<file path="src/rtl/ram8_arbiter_if.sv">
// ram8_arbiter_if: bundle of the two requester handshakes, the RAM8 port
// and the busy flag.
//   slave  : seen by the arbiter (requests and ram_dout in; acks, read data,
//            RAM controls and busy out)
//   master : seen by requesters and the RAM model (the mirror image)
interface ram8_arbiter_if #(
   parameter int DW = 16,
   parameter int AW = 3
);
   logic          req0, we0, ack0;
   logic [AW-1:0] addr0;
   logic [DW-1:0] din0, rdata0;
   logic          req1, we1, ack1;
   logic [AW-1:0] addr1;
   logic [DW-1:0] din1, rdata1;
   logic          ram_e, ram_w, ram_r;
   logic [AW-1:0] ram_addr;
   logic [DW-1:0] ram_din, ram_dout;
   logic          busy;

   modport slave (
      input  req0, we0, addr0, din0, req1, we1, addr1, din1, ram_dout,
      output ack0, rdata0, ack1, rdata1,
             ram_e, ram_w, ram_r, ram_addr, ram_din, busy
   );

   modport master (
      output req0, we0, addr0, din0, req1, we1, addr1, din1, ram_dout,
      input  ack0, rdata0, ack1, rdata1,
             ram_e, ram_w, ram_r, ram_addr, ram_din, busy
   );
endinterface

</file>
<file path="src/rtl/ram8_arbiter.sv">
// ram8_arbiter: two-port round-robin arbiter/sequencer for the RAM8 block.
// Each transaction takes three edges: IDLE (grant and drive the RAM port),
// ACCESS (RAM executes; controls drop), RESP (capture read data, pulse ack).
// Ports:
//   clk, rst  - rising-edge clock, asynchronous active-high reset
//   bus       - ram8_arbiter_if.slave: req/we/addr/din in and ack/rdata out
//               per requester, ram_e/w/r/addr/din out, ram_dout in, busy out
// Optional (macro RAM8ARB_STATS_EN):
//   cnt0, cnt1 - 8-bit saturating ack counters per requester
// Every output is registered.
module ram8_arbiter #(
   parameter int DW = 16,
   parameter int AW = 3
) (
   input logic clk,
   input logic rst,
   ram8_arbiter_if.slave bus
`ifdef RAM8ARB_STATS_EN
   ,
   output logic [7:0] cnt0,
   output logic [7:0] cnt1
`endif
);

   typedef enum logic [1:0] {IDLE, ACCESS, RESP} state_t;

   state_t        state, nstate;
   logic          ptr, sel, wr;              // rr pointer, current winner, winner's we
   logic          ptr_d, sel_d, wr_d;
   logic          e_d, w_d, r_d, ack0_d, ack1_d, busy_d;
   logic [AW-1:0] addr_d;
   logic [DW-1:0] din_d, rd0_d, rd1_d;
   logic          gnt1;

   // requester 1 wins when it is alone or when both ask and the pointer says so
   assign gnt1 = bus.req1 & (~bus.req0 | ptr);

   always_ff @(posedge clk or posedge rst) begin
      if (rst) state <= IDLE;
      else     state <= nstate;
   end

   always_comb begin
      nstate = state;
      case (state)
         IDLE:    if (bus.req0 | bus.req1) nstate = ACCESS;
         ACCESS:  nstate = RESP;
         RESP:    nstate = IDLE;
         default: nstate = IDLE;
      endcase
   end

   always_comb begin
      e_d    = 1'b0;
      w_d    = 1'b0;
      r_d    = 1'b0;
      ack0_d = 1'b0;
      ack1_d = 1'b0;
      addr_d = bus.ram_addr;
      din_d  = bus.ram_din;
      rd0_d  = bus.rdata0;
      rd1_d  = bus.rdata1;
      ptr_d  = ptr;
      sel_d  = sel;
      wr_d   = wr;
      busy_d = (nstate != IDLE);
      case (state)
         IDLE: begin
            if (bus.req0 | bus.req1) begin
               sel_d  = gnt1;
               wr_d   = gnt1 ? bus.we1   : bus.we0;
               addr_d = gnt1 ? bus.addr1 : bus.addr0;
               din_d  = gnt1 ? bus.din1  : bus.din0;
               e_d    = 1'b1;
               w_d    = wr_d;
               r_d    = ~wr_d;
            end
         end
         RESP: begin
            // DOut was refreshed on the ACCESS edge, so it is valid here
            if (!wr) begin
               if (sel) rd1_d = bus.ram_dout;
               else     rd0_d = bus.ram_dout;
            end
            ack0_d = ~sel;
            ack1_d = sel;
            ptr_d  = ~sel;
         end
         default: ;
      endcase
   end

   always_ff @(posedge clk or posedge rst) begin
      if (rst) begin
         bus.ram_e    <= 1'b0;
         bus.ram_w    <= 1'b0;
         bus.ram_r    <= 1'b0;
         bus.ram_addr <= '0;
         bus.ram_din  <= '0;
         bus.ack0     <= 1'b0;
         bus.ack1     <= 1'b0;
         bus.rdata0   <= '0;
         bus.rdata1   <= '0;
         bus.busy     <= 1'b0;
         ptr          <= 1'b0;
         sel          <= 1'b0;
         wr           <= 1'b0;
      end else begin
         bus.ram_e    <= e_d;
         bus.ram_w    <= w_d;
         bus.ram_r    <= r_d;
         bus.ram_addr <= addr_d;
         bus.ram_din  <= din_d;
         bus.ack0     <= ack0_d;
         bus.ack1     <= ack1_d;
         bus.rdata0   <= rd0_d;
         bus.rdata1   <= rd1_d;
         bus.busy     <= busy_d;
         ptr          <= ptr_d;
         sel          <= sel_d;
         wr           <= wr_d;
      end
   end

`ifdef RAM8ARB_STATS_EN
   always_ff @(posedge clk or posedge rst) begin
      if (rst) begin
         cnt0 <= '0;
         cnt1 <= '0;
      end else begin
         if (bus.ack0 && cnt0 != 8'hFF) cnt0 <= cnt0 + 8'd1;
         if (bus.ack1 && cnt1 != 8'hFF) cnt1 <= cnt1 + 8'd1;
      end
   end
`endif

endmodule

</file>
<file path="src/flat_wrapper.sv">
// flat-port wrapper written by rule: the top's interface ports become plain ports
module ram8_arbiter_flat 
#(
   parameter int DW = 16,
   parameter int AW = 3
)
  (clk, rst, bus_req0, bus_we0, bus_addr0, bus_din0, bus_req1, bus_we1, bus_addr1, bus_din1, bus_ram_dout, bus_ack0, bus_rdata0, bus_ack1, bus_rdata1, bus_ram_e, bus_ram_w, bus_ram_r, bus_ram_addr, bus_ram_din, bus_busy);
  ram8_arbiter_if #(.DW(DW), .AW(AW)) bus_i ();
  input logic clk;
  input logic rst;
  input wire logic [$bits(bus_i.req0)-1:0] bus_req0;
  input wire logic [$bits(bus_i.we0)-1:0] bus_we0;
  input wire logic [$bits(bus_i.addr0)-1:0] bus_addr0;
  input wire logic [$bits(bus_i.din0)-1:0] bus_din0;
  input wire logic [$bits(bus_i.req1)-1:0] bus_req1;
  input wire logic [$bits(bus_i.we1)-1:0] bus_we1;
  input wire logic [$bits(bus_i.addr1)-1:0] bus_addr1;
  input wire logic [$bits(bus_i.din1)-1:0] bus_din1;
  input wire logic [$bits(bus_i.ram_dout)-1:0] bus_ram_dout;
  output wire logic [$bits(bus_i.ack0)-1:0] bus_ack0;
  output wire logic [$bits(bus_i.rdata0)-1:0] bus_rdata0;
  output wire logic [$bits(bus_i.ack1)-1:0] bus_ack1;
  output wire logic [$bits(bus_i.rdata1)-1:0] bus_rdata1;
  output wire logic [$bits(bus_i.ram_e)-1:0] bus_ram_e;
  output wire logic [$bits(bus_i.ram_w)-1:0] bus_ram_w;
  output wire logic [$bits(bus_i.ram_r)-1:0] bus_ram_r;
  output wire logic [$bits(bus_i.ram_addr)-1:0] bus_ram_addr;
  output wire logic [$bits(bus_i.ram_din)-1:0] bus_ram_din;
  output wire logic [$bits(bus_i.busy)-1:0] bus_busy;
  assign bus_i.req0 = bus_req0;
  assign bus_i.we0 = bus_we0;
  assign bus_i.addr0 = bus_addr0;
  assign bus_i.din0 = bus_din0;
  assign bus_i.req1 = bus_req1;
  assign bus_i.we1 = bus_we1;
  assign bus_i.addr1 = bus_addr1;
  assign bus_i.din1 = bus_din1;
  assign bus_i.ram_dout = bus_ram_dout;
  assign bus_ack0 = bus_i.ack0;
  assign bus_rdata0 = bus_i.rdata0;
  assign bus_ack1 = bus_i.ack1;
  assign bus_rdata1 = bus_i.rdata1;
  assign bus_ram_e = bus_i.ram_e;
  assign bus_ram_w = bus_i.ram_w;
  assign bus_ram_r = bus_i.ram_r;
  assign bus_ram_addr = bus_i.ram_addr;
  assign bus_ram_din = bus_i.ram_din;
  assign bus_busy = bus_i.busy;
  ram8_arbiter #(.DW(DW), .AW(AW)) u_core (.clk(clk), .rst(rst), .bus(bus_i));
endmodule
</file>
<file path="config.mk">
export PLATFORM = ihp-sg13g2
export DESIGN_NAME = ram8_arbiter_flat
export DESIGN_NICKNAME = d
export VERILOG_FILES = /design/src/rtl/ram8_arbiter_if.sv /design/src/rtl/ram8_arbiter.sv /design/src/flat_wrapper.sv
export SDC_FILE = /design/constraint.sdc
export NUM_CORES = 1
export LEC_CHECK = 0
export BUFFER_PORTS_ARGS = -buffer_cell sg13g2_buf_2
export CAP_MARGIN = 10
export CORE_AREA = 18 18 120 123
export DETAILED_ROUTE_END_ITERATION = 10
export DIE_AREA = 0 0 138 141
export PLACE_DENSITY = 0.81
export RECOVER_POWER = 50
export SETUP_SLACK_MARGIN = 0.5
export SLEW_MARGIN = 5
export SYNTH_ARGS = -nofsm -noshare
export SYNTH_HDL_FRONTEND = slang
export SYNTH_SLANG_ARGS = --single-unit
</file>
<file path="constraint.sdc">
create_clock -name clk -period 2 [get_ports clk]
set_input_delay 0.3 -clock clk [delete_from_list [all_inputs] [get_ports clk]]
set_output_delay 0.3 -clock clk [all_outputs]
set_load 0.005 [all_outputs]
</file>
<file path="ihp-sg13g2_excerpts/config.mk">
# Some lines of ihp-sg13g2/config.mk
# The design's config.mk overrides what is set with ?=.
export DONT_USE_CELLS += \
sg13g2_lgcp_1 \
sg13g2_sighold \
sg13g2_slgcp_1 \
sg13g2_dfrbp_2
export IO_PLACER_V ?= Metal2
export IO_PLACER_H ?= Metal3
export CORE_MARGIN ?= 17.5
export PLACE_DENSITY ?= 0.65
export MIN_ROUTING_LAYER    ?= Metal2
export MAX_ROUTING_LAYER    ?= Metal5
</file>
<file path="ihp-sg13g2_excerpts/tech.lef">
# Some lines of ihp-sg13g2/lef/sg13g2_tech.lef
LAYER Metal1
  TYPE ROUTING ;
  DIRECTION HORIZONTAL ;
  PITCH 0.42 ;
  WIDTH 0.16 ;
END Metal1
LAYER Metal2
  TYPE ROUTING ;
  DIRECTION VERTICAL ;
  PITCH 0.48 ;
  WIDTH 0.20 ;
END Metal2
LAYER Metal3
  TYPE ROUTING ;
  DIRECTION HORIZONTAL ;
  PITCH 0.42 ;
  WIDTH 0.20 ;
END Metal3
LAYER Metal4
  TYPE ROUTING ;
  DIRECTION VERTICAL ;
  PITCH 0.48 ;
  WIDTH 0.20 ;
END Metal4
LAYER Metal5
  TYPE ROUTING ;
  DIRECTION HORIZONTAL ;
  PITCH 0.42 ;
  WIDTH 0.20 ;
END Metal5
# Some lines of ihp-sg13g2/lef/sg13g2_stdcell.lef
SITE CoreSite
  CLASS CORE ;
  SIZE 0.48 BY 3.78 ;
END CoreSite
</file>
<file path="ihp-sg13g2_excerpts/setRC.tcl">
# Some lines of ihp-sg13g2/setRC.tcl
# Resistance in kohm and capacitance in pF, per um of wire. Final timing uses extracted values instead.
set_layer_rc -layer Metal2 -resistance 2.53519E-03 -capacitance 1.69121E-04
set_layer_rc -layer Metal3 -resistance 1.54329E-03 -capacitance 1.82832E-04
set_layer_rc -layer Metal4 -resistance 6.31424E-04 -capacitance 1.66454E-04
set_layer_rc -layer Metal5 -resistance 6.84051E-04 -capacitance 8.57431E-05
set_wire_rc -signal -resistance 2.07259E-03 -capacitance 1.73072E-04
set_wire_rc -clock -resistance 2.48603E-03 -capacitance 1.44812E-04
</file>
<file path="ihp-sg13g2_excerpts/cells.lib">
/* Parts of the Liberty data used for synthesis and timing (excerpt, values as in the source).
   Cells: for some kinds of gate, the type with the most instances after synthesis of run 1. Some
   cells of the worst setup path after synthesis of run 1 are included. Delay tables are given for
   some arcs of that path. Other cells, attributes and tables are omitted. */
/* ihp-sg13g2/lib/sg13g2_stdcell_typ_1p20V_25C.lib */
library (sg13g2_stdcell_typ_1p20V_25C) {
  delay_model : table_lookup;
  capacitive_load_unit (1,pf);
  leakage_power_unit : "1pW";
  time_unit : "1ns";
  voltage_unit : "1V";
  nom_temperature : 25;
  nom_voltage : 1.2;
  operating_conditions (sg13g2_stdcell_typ_1p20V_25C) {
    process : 1;
    temperature : 25;
    voltage : 1.2;
  }
  lu_table_template (TIMING_DELAY_7x7ds1) {
    variable_1 : input_net_transition;
    variable_2 : total_output_net_capacitance;
  }
  cell (sg13g2_a221oi_1) {
    area : 14.5152;
    cell_leakage_power : 157.856;
    pin (Y) {
      direction : "output";
      function : "!((A1*A2)+(B1*B2)+C1)";
    }
    pin (A1) {
      direction : "input";
      capacitance : 0.00296655;
    }
    pin (A2) {
      direction : "input";
      capacitance : 0.00300247;
    }
    pin (B1) {
      direction : "input";
      capacitance : 0.00292453;
    }
    pin (B2) {
      direction : "input";
      capacitance : 0.00302059;
    }
    pin (C1) {
      direction : "input";
      capacitance : 0.0028559;
    }
  }
  cell (sg13g2_and2_1) {
    area : 9.072;
    cell_leakage_power : 137.61;
    pin (X) {
      direction : "output";
      function : "(A*B)";
    }
    pin (A) {
      direction : "input";
      capacitance : 0.00254256;
    }
    pin (B) {
      direction : "input";
      capacitance : 0.00253612;
    }
  }
  cell (sg13g2_buf_8) {
    area : 23.5872;
    pin (X) {
      direction : "output";
      function : "A";
      timing () {
        related_pin : "A";
        timing_sense : positive_unate;
        timing_type : combinational;
        cell_rise (TIMING_DELAY_7x7ds1) {
          index_1 ("0.0186, 0.0966, 0.174, 0.3294, 0.6408, 1.263, 2.5074");
          index_2 ("0.001, 0.1872, 0.312, 0.5184, 0.864, 1.44, 2.4");
          values ( \
            "0.0558704, 0.128711, 0.172578, 0.244419, 0.365035, 0.565099, 0.898737", \
            "0.0936785, 0.167695, 0.211413, 0.283443, 0.403843, 0.604508, 0.938082", \
            "0.118276, 0.194256, 0.23788, 0.309986, 0.430223, 0.630608, 0.964049", \
            "0.153844, 0.234287, 0.277558, 0.348997, 0.468887, 0.668695, 1.00243", \
            "0.202884, 0.292883, 0.335451, 0.406911, 0.526009, 0.725633, 1.05896", \
            "0.269509, 0.377137, 0.419155, 0.489546, 0.608051, 0.806617, 1.13888", \
            "0.359444, 0.487487, 0.536873, 0.606497, 0.725066, 0.923544, 1.25452" \
          );
        }
      }
    }
    pin (A) {
      direction : "input";
      capacitance : 0.00856578;
    }
  }
  cell (sg13g2_dfrbpq_1) {
    area : 48.9888;
    cell_leakage_power : 510.516;
    pin (Q) {
      direction : "output";
      function : "IQ";
    }
    pin (CLK) {
      direction : "input";
      capacitance : 0.00276968;
    }
    pin (D) {
      direction : "input";
      capacitance : 0.00141962;
    }
    pin (RESET_B) {
      direction : "input";
      capacitance : 0.00508666;
    }
    ff (IQ,IQN) {
      clear : "RESET_B'";
      clocked_on : "CLK";
      next_state : "D";
    }
  }
  cell (sg13g2_inv_1) {
    area : 5.4432;
    cell_leakage_power : 63.0032;
    pin (Y) {
      direction : "output";
      function : "!(A)";
    }
    pin (A) {
      direction : "input";
      capacitance : 0.00286745;
    }
  }
  cell (sg13g2_mux2_1) {
    area : 18.144;
    cell_leakage_power : 246.339;
    pin (X) {
      direction : "output";
      function : "(!S*A0)+(S*A1)";
    }
    pin (A0) {
      direction : "input";
      capacitance : 0.00278055;
    }
    pin (A1) {
      direction : "input";
      capacitance : 0.00288461;
    }
    pin (S) {
      direction : "input";
      capacitance : 0.00505031;
    }
  }
  cell (sg13g2_nand2b_2) {
    area : 14.5152;
    pin (Y) {
      direction : "output";
      function : "!(!A_N*B)";
      timing () {
        related_pin : "A_N";
        timing_sense : positive_unate;
        timing_type : combinational;
        cell_fall (TIMING_DELAY_7x7ds1) {
          index_1 ("0.0186, 0.0966, 0.174, 0.3294, 0.6408, 1.263, 2.5074");
          index_2 ("0.001, 0.0468, 0.078, 0.1296, 0.216, 0.36, 0.6");
          values ( \
            "0.0842136, 0.188233, 0.254974, 0.364938, 0.548765, 0.855287, 1.36588", \
            "0.122387, 0.226631, 0.293458, 0.40356, 0.587554, 0.894106, 1.40512", \
            "0.148539, 0.254066, 0.320917, 0.431082, 0.615266, 0.92166, 1.43262", \
            "0.18721, 0.295218, 0.362141, 0.472347, 0.656424, 0.963047, 1.47398", \
            "0.240283, 0.354225, 0.421262, 0.53126, 0.715459, 1.02227, 1.53309", \
            "0.305728, 0.43165, 0.497936, 0.608675, 0.79228, 1.09934, 1.60973", \
            "0.386684, 0.53154, 0.601177, 0.71073, 0.894434, 1.20021, 1.71059" \
          );
        }
      }
    }
    pin (A_N) {
      direction : "input";
      capacitance : 0.00219968;
    }
    pin (B) {
      direction : "input";
      capacitance : 0.00561566;
    }
  }
}
</file>
# ---- Cells and area after synthesis of run 1, for the excerpt's cell types
# lib_cell n area_um2
set synth_cell_usage {}
lappend synth_cell_usage {dfrbpq_1 61 2988.3}
lappend synth_cell_usage {mux2_1 26 471.7}
lappend synth_cell_usage {inv_1 25 136.1}
lappend synth_cell_usage {and2_1 22 199.6}
lappend synth_cell_usage {a221oi_1 20 290.3}
lappend synth_cell_usage {buf_8 1 23.6}
lappend synth_cell_usage {nand2b_2 1 14.5}
lappend synth_cell_usage {{other types (17)} 83 830.2}
lappend synth_cell_usage {total 239 4954.4}

# ---- Worst setup path after synthesis of run 1, arc by arc
# OpenSTA, ideal clock, no wires.
dict set report synth_launch {
  kind {register to register}
  launch_clk_at_ns 0.0000
}
# lib_cell arc edge_in_out input_transition_ns fanout load_pF cell_delay_ns
set synth_path_arcs {}
lappend synth_path_arcs {dfrbpq_1 CLK->Q rise->fall 0.0000 7 0.0204 0.1928}
lappend synth_path_arcs {nand2b_2 A_N->Y fall->fall 0.0701 3 0.0112 0.1327}
lappend synth_path_arcs {nor3_2 C->Y fall->rise 0.0574 7 0.0392 0.2334}
lappend synth_path_arcs {buf_8 A->X rise->rise 0.2769 10 0.0510 0.1630}
lappend synth_path_arcs {mux2_1 S->X rise->fall 0.0490 1 0.0014 0.1529}
dict set report synth_capture {
  arrival_time_ns 0.8748
  required_time_ns 1.8783
  slack_ns 1.0035
}

==> results of run 1 <==
-- logic make-up (layout without fill, tap and decap cells) --
logic type	count (synthesis)	count (layout)	synth area share, %
buffers and inverters	45	195	6.189
AOI/OAI and AO/OA	63	63	14.52
DFF	61	61	60.32
muxes	32	32	11.94
and+or+nand+nor	38	38	7.031
-- worst min path at each step --
stage | startpoint | cells after the start | endpoint | slack [ns]
after CTS | bus_din0[3] | 3 | u_core.bus.ram_din[3] | 0.13
after global placement | u_core.bus.ram_din[13] | 2 | u_core.bus.ram_din[13] | 0.29
after detailed placement | u_core.bus.ram_din[1] | 2 | u_core.bus.ram_din[1] | 0.29
final | bus_din0[3] | 3 | u_core.bus.ram_din[3] | 0.15
after global routing | bus_din0[3] | 3 | u_core.bus.ram_din[3] | 0.12
after floorplan | u_core.ptr | 2 | u_core.ptr | 0.27
-- power breakdown --
group,internal [W],switching (W)
Combinational,0.000647,0.000537
Clock,0.000606,0.000333
Sequential,0.00245,0.000196
-- cell usage in the layout (no fill, tap or decap) --
master    synthesis  final
buf_2             1     98
dfrbpq_1         61     61
buf_1            17     52
inv_1            25     28
mux2_1           26     26
and2_1           22     22
o21ai_1          20     20
a221oi_1         20     20
a22oi_1          20     20
buf_8             1     16
mux2_2            6      6
nor2_1            4      4
nor2b_1           3      3
nand2_1           2      2
nand2b_1          1      2
a21oi_1           2      2
or2_1             1      1
or2_2             1      1
nor3_1            1      1
a21o_1            1      1
nor3_2            1      1
nand3_1           1      1
buf_4             1      1
-- registers in the layout (all words and copies together) (netlist names) --
name                 flops
u_core.bus.busy          1
u_core.bus.ack0          1
u_core.bus.ram_din      16
u_core.bus.ram_r         1
u_core.ptr               1
u_core.sel               1
u_core.state             1
u_core.wr                1
u_core.bus.ack1          1
u_core.bus.rdata0       16
u_core.bus.ram_addr      3
u_core.bus.ram_w         1
u_core.bus.ram_e         1
u_core.bus.rdata1       16
-- stage by stage --
step                      area (µm²)  total power, W  cells  hold WS (ns)  util [%]
after floorplan                 4957        0.003262    239        0.2730         -
after global placement          6086        0.003859    369        0.2867     58.60
after detailed placement        6086        0.003906    369        0.2884     58.60
after CTS                       6494        0.004857    389        0.1336     62.53
after global routing            6454        0.005038    389        0.1229     62.14
final                           6454        0.004773    389        0.1451     62.14
-- final cells by class --
cell class	count	area, µm²
Fill cell	544	3932
Sequential cell	61	2988
Multi-Input combinational cell	133	1655
Timing Repair Buffer	150	1266
Clock buffer	17	391.9
Inverter	25	136.1
Clock inverter	3	16.33
-- tightest hold or removal path, stage by stage --
cell and delay, ns:
buf_2 0.06, o21ai_1 0.04, a22oi_1 0.05
-- per-layer routing --
layer	vias to the layer above	part of all wire, %	track usage [%]
Metal2	1006	50	18.72
Metal1	1202	-	-
Metal4	2	1.7	0
Metal5	-	0.028	0
Metal3	44	48	13.00
==> results.txt, run 1 <==
outcome = complete, but fails checks
failing checks = fanout limit
worst reg2reg path depth = 4
RSZ-0062 raised after global routing = no
vias in the first global route = 2463
# Post-CTS Setup Buffers = 0
Final Skew = 0.001896 ns
hold crit path type = in2reg
GPL Wtd Cong = 0.5678
pin count of the biggest net entering global routing = 17
worst setup path start = u_core.state[1]
input/output buffers = 116
HPWL after DPL = 8730 µm
n_taps = 0
Primary FF master, synth = dfrbpq_1
post-CTS sizing = 0
final setup margin = 0.8292 ns
fmax = 854.1 MHz
reg2reg start = u_core.state[1]
Routed Metal3 length = 5192 µm
share of layout cells above drive strength 1 = 31.62%
Rel. slew slack = 86.02%
count leader, synth = dfrbpq_1
clock buffer count from CTS = 17
DR iter-0 viols = 153
synthesized area per cell = 20.73 µm²
Worst EP required = 2.21 ns
leakage power total = 287.3 nW
clock sink count = 61
grt total ovfl = 0
VDD IR-drop max = 9.897 mV
Ant. Diodes = 0
period utilization = 58.54%
CP Class = reg2reg
max-fanout violation count = 1
Crit path max-delay family = simple AND/OR/NAND/NOR gates
fin. max-slew vios = 0
vias post-DR = 2254
CP bufs+invs = 1
flip-flop and latch count after synthesis = 61
pwr dens = 739.6 mW/mm²
CP Cell Sequence = nor2b_1 > nand3_1 > buf_1 > mux2_1
Total Wirelength = 10720 µm
Post-Place Worst Slack = 0.7203 ns
CP max-delay cell = nand3_1
H-tree levels = 4
Metal2 WL = 5342 µm
Synth cell types = 24
Mapped Nets = 299
Post-Syn Instances = 239
WP depth = 4
drt pass-1 iters = 4
MaxCap Viol Count = 0
worst reg2reg setup slack = 0.83 ns
DR vias/cell = 5.794
Worst setup EP type = flop
CP startpoint kind = flop
first-pass GRT wire length = 16350 µm
Yosys top cell area share = 60.32%
Final Hold Fails = 0
worst skew pair latency = 0.33 ns
FF-to-FF End = u_core.bus.rdata1[6]
Yosys Warn Count = 1
antenna-violating nets left = 0
crit path capture = u_core.bus.rdata1[6]
Max Root-Sink Buffers = 2
Max stage delay on crit path = 0.27 ns
gr usage total = 7.741%
# rows = 27
NumNets Final = 448
Core ar. = 0.01039 mm²
part of the Yosys area used for sequential elements = 60.32%
cell taking the most area after synthesis = dfrbpq_1
Avg WL per Cell = 27.56 µm
Initial Util = 47.71%
Max Fanout on Critical Path = 7
Synth Cell Area = 0.004955 mm²
antenna violations before repair = 0
layout overhead on the synthesized area = 30.25%
clock transition at the registers of the reported paths = 0.03 ns
Root Driver = buf_4
Slew @ Worst Pin = 0.3505 ns
Post-route DRC = 0
Final min period = 1.171 ns
die width = 138 µm
setup tns final = 0 ns
most frequent cells after synthesis = dfrbpq_1 (61), mux2_1 (26), inv_1 (25)
chip height = 141 µm
die area = 0.01946 mm²
I/O pin cnt = 117
Data arrival, critical path = 1.38 ns
Metal4 wire length = 182 µm
hold buffers post-CTS = 0
top cells by area, synth = dfrbpq_1 (60%), mux2_1 (9.5%), a221oi_1 (5.9%), a22oi_1 (4.4%), and2_1 (4.0%)
CTS tree = done
final setup vio count = 0
Power figures use the tool's default switching activity.
==> inputs of run 2 (changes only) <==
- ABC_AREA: not set -> 1
- PLACE_DENSITY: 0.81 -> 0.8
- clock period: 2 -> 1.2 ns (I/O delays scaled with it)
==> results.txt, run 2 <==
vias in the first global route = 2851 (+16%)
vias post-DR = 2956 (+31%)
CP Cell Sequence = inv_4 > nor3_1 > nand2_2 > buf_8 > buf_8 > o21ai_1
clock sink count = 61 (unchanged)
chip height = 141 µm (unchanged)
CTS tree = done
# rows = 27 (unchanged)
Cell Area, Placed = 0.006149 mm² (+1.0%)
Synth cell types = 15 (-38%)
RSZ-0062 raised after global routing = yes
Slew @ Worst Pin = 0.2383 ns (-0.1122 ns)
MaxCap Viol Count = 0 (unchanged)
count leader, synth = nand2_1
Yosys top cell area share = 60.80% (+0.48 points)
antenna violations before repair = 0 (unchanged)
Data arrival, critical path = 1.17 ns (-0.21 ns)
CP max-delay cell = dfrbpq_1
worst reg2reg path depth = 6 (+2)
Worst EP required = 1.38 ns (-0.83 ns)
CP bufs+invs = 3 (+2)
hold crit path type = in2reg
commonest non-fill, non-tap cell in the layout = buf_1
H-tree levels = 4 (unchanged)
Hold Crit Depth = 3 (unchanged)
CP most frequent cell = buf_8
final setup vio count = 0 (unchanged)
pwr dens = 1213 mW/mm² (+64%)
leakage power total = 234.6 nW (-18%)
most frequent cells after synthesis = nand2_1 (75), dfrbpq_1 (61), inv_1 (43)
HPWL after DPL = 8553 µm (-2.0%)
DR iter-0 viols = 147 (-3.9%)
layout overhead on the synthesized area = 60.13%
Yosys Warn Count = 1 (unchanged)
Ant. Diodes = 0 (unchanged)
reg2reg start = u_core.state[1]
CP Class = reg2reg
startpoint of the worst hold path = bus_ram_dout[10]
Mapped Nets = 360 (+20%)
Total Power = 0.009548 W (+100%)
die area = 0.01946 mm² (unchanged)
NumNets Final = 602 (+34%)
Regs by FF count = u_core.bus.ram_din: 16 flops, u_core.bus.rdata0: 16 flops, u_core.bus.rdata1: 16 flops
CP startpoint kind = flop
Post-Place Worst Slack = 0.06988 ns (-0.6504 ns)
worst skew pair latency = 0.33 ns (about the same)
n_taps = 0 (unchanged)
Initial Util = 47.33% (-0.38 points)
Total Wirelength = 13600 µm (+27%)
Avg WL per Cell = 24.59 µm (-11%)
Max stage delay on crit path = 0.24 ns (-0.03 ns)
worst reg2reg setup slack = 0.21 ns (-0.62 ns)
Crit path max-delay family = simple AND/OR/NAND/NOR gates
outcome = complete, but fails checks
clock transition at the registers of the reported paths = 0.03 ns (about the same)
top cells by area, synth = dfrbpq_1 (61%), nand2_1 (11%), nand3_1 (7.4%), o21ai_1 (5.9%), inv_1 (4.8%)
Core ar. = 0.01039 mm² (unchanged)
FILL cells = 413 (-24%)
Final min period = 0.9911 ns (-0.1798 ns)
pin count of the biggest net entering global routing = 17 (unchanged)
Post-Layout Inst Area = 0.007871 mm² (+22%)
synthesized area per cell = 16.38 µm² (-21%)
period utilization = 82.59% (+24 points)
Max Fanout on Critical Path = 6 (-1)
gr usage total = 8.858% (+1.1 points)
DR vias/cell = 5.345 (-7.7%)
Rel. slew slack = 90.50% (+4.5 points)
flip-flop and latch count after synthesis = 61 (unchanged)
antenna-violating nets left = 0 (unchanged)
clock buffer count from CTS = 17 (unchanged)
Final Hold Fails = 0 (unchanged)
final setup margin = 0.2089 ns (-0.6202 ns)
failing checks = fanout limit
Post-route DRC = 0 (unchanged)
fin. max-slew vios = 0 (unchanged)
part of the Yosys area used for sequential elements = 60.80% (+0.48 points)
die width = 138 µm (unchanged)
setup tns final = 0 ns (unchanged)
input/output buffers = 116 (unchanged)
Worst setup EP type = flop
drt pass-1 iters = 4 (unchanged)
GPL Wtd Cong = 0.5614 (-1.1%)
fmax = 1009 MHz (+18%)
Root Driver = buf_4
FF-to-FF End = u_core.bus.rdata1[9]
cell taking the most area after synthesis = dfrbpq_1
most frequent cells in the layout = buf_1 (125), buf_2 (99), nand2_1 (51), inv_1 (44), nand3_1 (40)
Post-Syn Instances = 300 (+26%)
hold endpoint = u_core.bus.rdata1[10]
first-pass GRT wire length = 19020 µm (+16%)
share of layout cells above drive strength 1 = 36.71% (+5.1 points)
Synth Cell Area = 0.004915 mm² (-0.81%)
grt total ovfl = 0 (unchanged)
max-fanout violation count = 1 (unchanged)
hold buffers post-CTS = 0 (unchanged)
I/O pin cnt = 117 (unchanged)
WP depth = 6 (+2)
Primary FF master, synth = dfrbpq_1
Final Skew = 0.005215 ns (+0.003319 ns)
Max Root-Sink Buffers = 2 (unchanged)
VDD IR-drop max = 14.16 mV (+43%)
[run 2: cell count changes in the layout (fill, tap and decap cells not counted), moves of 18 or more]
cell,change
nand2b_1,+18
a22oi_1,-20
and2_1,-22
buf_1,+73
nand2_2,+26
mux2_1,-26
nand2_1,+49
dfrbpq_1,-27
nand3_1,+39
dfrbpq_2,+27
a221oi_1,-20
[run 2: logic make-up after synthesis]
group / count (synthesis) / share of synthesized area (%)
AOI/OAI and AO/OA: 36 / 6.645
buffers and inverters: 60 / 8.527
DFF: 61 / 60.80
and+or+nand+nor: 143 / 24.03
[run 2: cell type report]
class	count	area, µm²	share of cell area (%)
multi-input combinational	179	1606	20.40
sequential	61	3037	38.59
clock buffer	27	464.5	5.901
timing repair buffer	239	2488	31.60
inverter	44	259.5	3.296
clock inverter	3	16.33	0.2075
[run 2: what timing repair did]
item | 4_1_cts | 5_1_grt
setup buffers | 52 | 33
resized for setup | 72 | 36
pin swaps | 13 | 13
setup endpoints to repair | 113 | 113
[run 2: where the power goes]
group	switching [W]	internal, W
registers	0.000318	0.00418
logic	0.00150	0.00182
clock network	0.000618	0.00110
[run 2: worst reg2reg max path, delay by kind of cell, from the launching register on]
kind | cells | stage delay [ns]
simple gates | 2 | 0.25
flops | 1 | 0.24
buf+inv | 3 | 0.23
compound gates | 1 | 0.13
[run 2: how the worst max path moves through the flow]
stage / start / to / slack, ns
floorplan: bus_req0 / u_core.bus.ram_din[13] / 0.41
global placement: bus_req1 / u_core.bus.ram_din[6] / 0.19
detailed placement: bus_req0 / u_core.bus.ram_din[0] / 0.07
CTS: u_core.state[1] / u_core.bus.rdata1[15] / 0.35
global route: u_core.state[1] / u_core.bus.rdata1[9] / 0.16
finish: u_core.state[1] / u_core.bus.rdata1[9] / 0.21
[run 2: through the flow]
step                instances  hold slack (ns)  util (%)
CTS                       520          0.02825     71.54
floorplan                 300           0.2607         -
finish                    553          0.04340     75.79
global route              553          0.02621     75.79
global placement          437           0.2767     59.14
detailed placement        438           0.2812     59.21
[run 2: routing by layer]
layer	vias to the layer above	wire, µm	GRT usage [%]
Metal5	-	13	0
Metal1	1490	-	-
Metal4	2	409	0.1225
Metal3	86	5888	14.34
Metal2	1378	7286	22.02
==> inputs of run 3 (changes only) <==
- CORE_AREA: 18 18 120 123 -> 18 18 124 127
- DIE_AREA: 0 0 138 141 -> 0 0 142 145
- PLACE_DENSITY: 0.8 -> 0.78
- clock period: 1.2 -> 0.81 ns (I/O delays scaled with it)
==> results.txt, run 3 (synthesis gave the netlist of run 2 again) <==
outcome = complete, but fails checks
failing checks = hold timing, fanout limit, setup timing
commonest non-fill, non-tap cell in the layout = buf_2
final setup margin = -0.05479 ns (-0.2637 ns)
chip height = 145 µm (+2.8%)
Max Fanout on Critical Path = 3 (-3)
CP Class = reg2reg
fin util = 70.19% (-5.6 points)
non-filler instance count after layout = 551 (-0.36%)
Slew @ Worst Pin = 0.2411 ns (+0.002768 ns)
leakage power total = 276.4 nW (+18%)
CP Cell Sequence = inv_4 > nor3_2 > buf_1 > buf_1 > buf_1 > buf_1 > buf_1 > buf_1
CP max-delay cell = dfrbpq_2
CP startpoint kind = flop
DR iter-0 viols = 217 (+48%)
Max Root-Sink Buffers = 2 (unchanged)
Worst setup EP type = flop
Hold Slack = -0.01737 ns (-0.06077 ns)
NumNets Final = 598 (-0.66%)
vias post-DR = 2829 (-4.3%)
die width = 142 µm (+2.9%)
area of the multi-input gates = 0.001571 mm² (-2.1%)
fin. max-slew vios = 0 (unchanged)
GPL Wtd Cong = 0.5335 (-5.0%)
Final Skew = 0.005081 ns (-0.0001342 ns)
CP most frequent cell = buf_1
input/output buffers = 116 (unchanged)
clock transition at the registers of the reported paths = 0.03 ns (about the same)
n_taps = 0 (unchanged)
Crit path max-delay family = buffers and inverters
reg2reg start = u_core.state[1]
MaxCap Viol Count = 0 (unchanged)
worst setup path start = u_core.state[1]
VDD IR-drop max = 31.14 mV (+120%)
fmax = 1156 MHz (+15%)
Total Power = 0.01382 W (+45%)
Final min period = 0.8648 ns (-0.1263 ns)
Post-Place Worst Slack = -0.08149 ns (-0.1514 ns)
layout overhead on the synthesized area = 59.62%
most frequent cells in the layout = buf_2 (116), buf_1 (102), nand2_1 (64), inv_1 (42), dfrbpq_1 (41)
Register Area = 0.003025 mm² (-0.42%)
Root Driver = buf_4
Metal4 wire length = 602 µm (+47%)
vias in the first global route = 2775 (-2.7%)
Rel. slew slack = 90.39% (-0.11 points)
die area = 0.02059 mm² (+5.8%)
Total Wirelength = 13000 µm (-4.4%)
first-pass GRT wire length = 18920 µm (-0.53%)
share of layout cells above drive strength 1 = 37.75% (+1.0 points)
Metal2 WL = 8089 µm (+11%)
grt total ovfl = 0 (unchanged)
Core ar. = 0.01118 mm² (+7.6%)
CTS tree = done
hold crit path type = in2reg
Worst EP required = 1.02 ns (-0.36 ns)
Final Hold Fails = 16 (+16)
WP depth = 8 (+2)
CP bufs+invs = 7 (+4)
startpoint of the worst hold path = bus_ram_dout[11]
# rows = 28 (+3.7%)
Avg WL per Cell = 23.60 µm (-4.0%)
gr usage total = 8.278% (-0.58 points)
clock buffer count from CTS = 17 (unchanged)
antenna violations before repair = 0 (unchanged)
FILL cells = 526 (+27%)
Max stage delay on crit path = 0.21 ns (-0.03 ns)
Initial Util = 43.98% (-3.3 points)
drt pass-1 iters = 4 (unchanged)
RSZ-0062 raised after global routing = yes
antenna-violating nets left = 0 (unchanged)
H-tree levels = 4 (unchanged)
HPWL after DPL = 9085 µm (+6.2%)
Hold Crit Depth = 3 (unchanged)
final setup vio count = 43 (+43)
Placed Cells = 445 (+1.6%)
Ant. Diodes = 0 (unchanged)
max-fanout violation count = 1 (unchanged)
period utilization = 106.8% (+24 points)
worst skew pair latency = 0.33 ns (about the same)
pwr dens = 1761 mW/mm² (+45%)
clock sink count = 61 (unchanged)
DR vias/cell = 5.134 (-3.9%)
Routed Metal3 length = 4312 µm (-27%)
pin count of the biggest net entering global routing = 17 (unchanged)
Regs by FF count = u_core.bus.ram_din: 16 flops, u_core.bus.rdata0: 16 flops, u_core.bus.rdata1: 16 flops
Data arrival, critical path = 1.08 ns (-0.09 ns)
I/O pin cnt = 117 (unchanged)
Post-route DRC = 0 (unchanged)
worst reg2reg path depth = 8 (+2)
run 3: changes by cell type in the layout (fill, tap and decap cells not counted), sizes merged:
| cell | delta |
|---|---|
| buf | -2 |
run 3: path summary, 6_finish.rpt:
check	slack [ns]	to
worst max-delay path	-0.05	u_core.bus.ack0
worst min-delay path	-0.02	u_core.bus.rdata1[11]
worst max register to register	-0.05	u_core.bus.ack0
worst min register to register	0.29	u_core.bus.ram_din[13]
max in group asynchronous	0.15	u_core.bus.rdata1[4]
min in group asynchronous	0.13	u_core.wr
run 3: stage by stage:
step	TNS, ns	instance area [µm²]
finish	-0.6667	7845
global route	-3.091	7845
CTS	-0.07316	7477
detailed placement	-1.222	6361
global placement	-0.7641	6361
floorplan	0	5010
run 3: per-layer routing:
layer | global-route usage (%) | vias up | part of all wire, %
Metal1 | - | 1480 | -
Metal2 | 24.76 | 1268 | 62
Metal3 | 9.927 | 81 | 33
Metal4 | 0.02197 | 0 | 4.6
Metal5 | 0 | - | 0
run 3: report_power, final:
part	total, W	internal, W	switching [W]
registers	0.00663	0.00616	0.000469
logic	0.00463	0.00261	0.00203
clock network	0.00255	0.00166	0.000892
run 3: final cells by class:
| cell class | count | share of cell area [%] |
|---|---|---|
| sequential | 61 | 38.55 |
| inverter | 44 | 3.215 |
| clock buffer | 29 | 6.105 |
| clock inverter | 3 | 0.2081 |
| multi-input combinational | 179 | 20.03 |
| timing repair buffer | 235 | 31.89 |
run 3: worst register-to-register path, stage delays in order (launching register included):
cell and delay (ns):
dfrbpq_2 0.21, inv_4 0.04, nor3_2 0.10, buf_1 0.10, buf_1 0.07, buf_1 0.06, buf_1 0.06, buf_1 0.06
buf_1 0.05
run 3: what timing repair did:
item,4_1_cts,5_1_grt
hold endpoints to repair,31,28
pin swaps,7,13
endpoints found under the setup margin,126,118
resized for setup,37,36
setup buffers,54,20
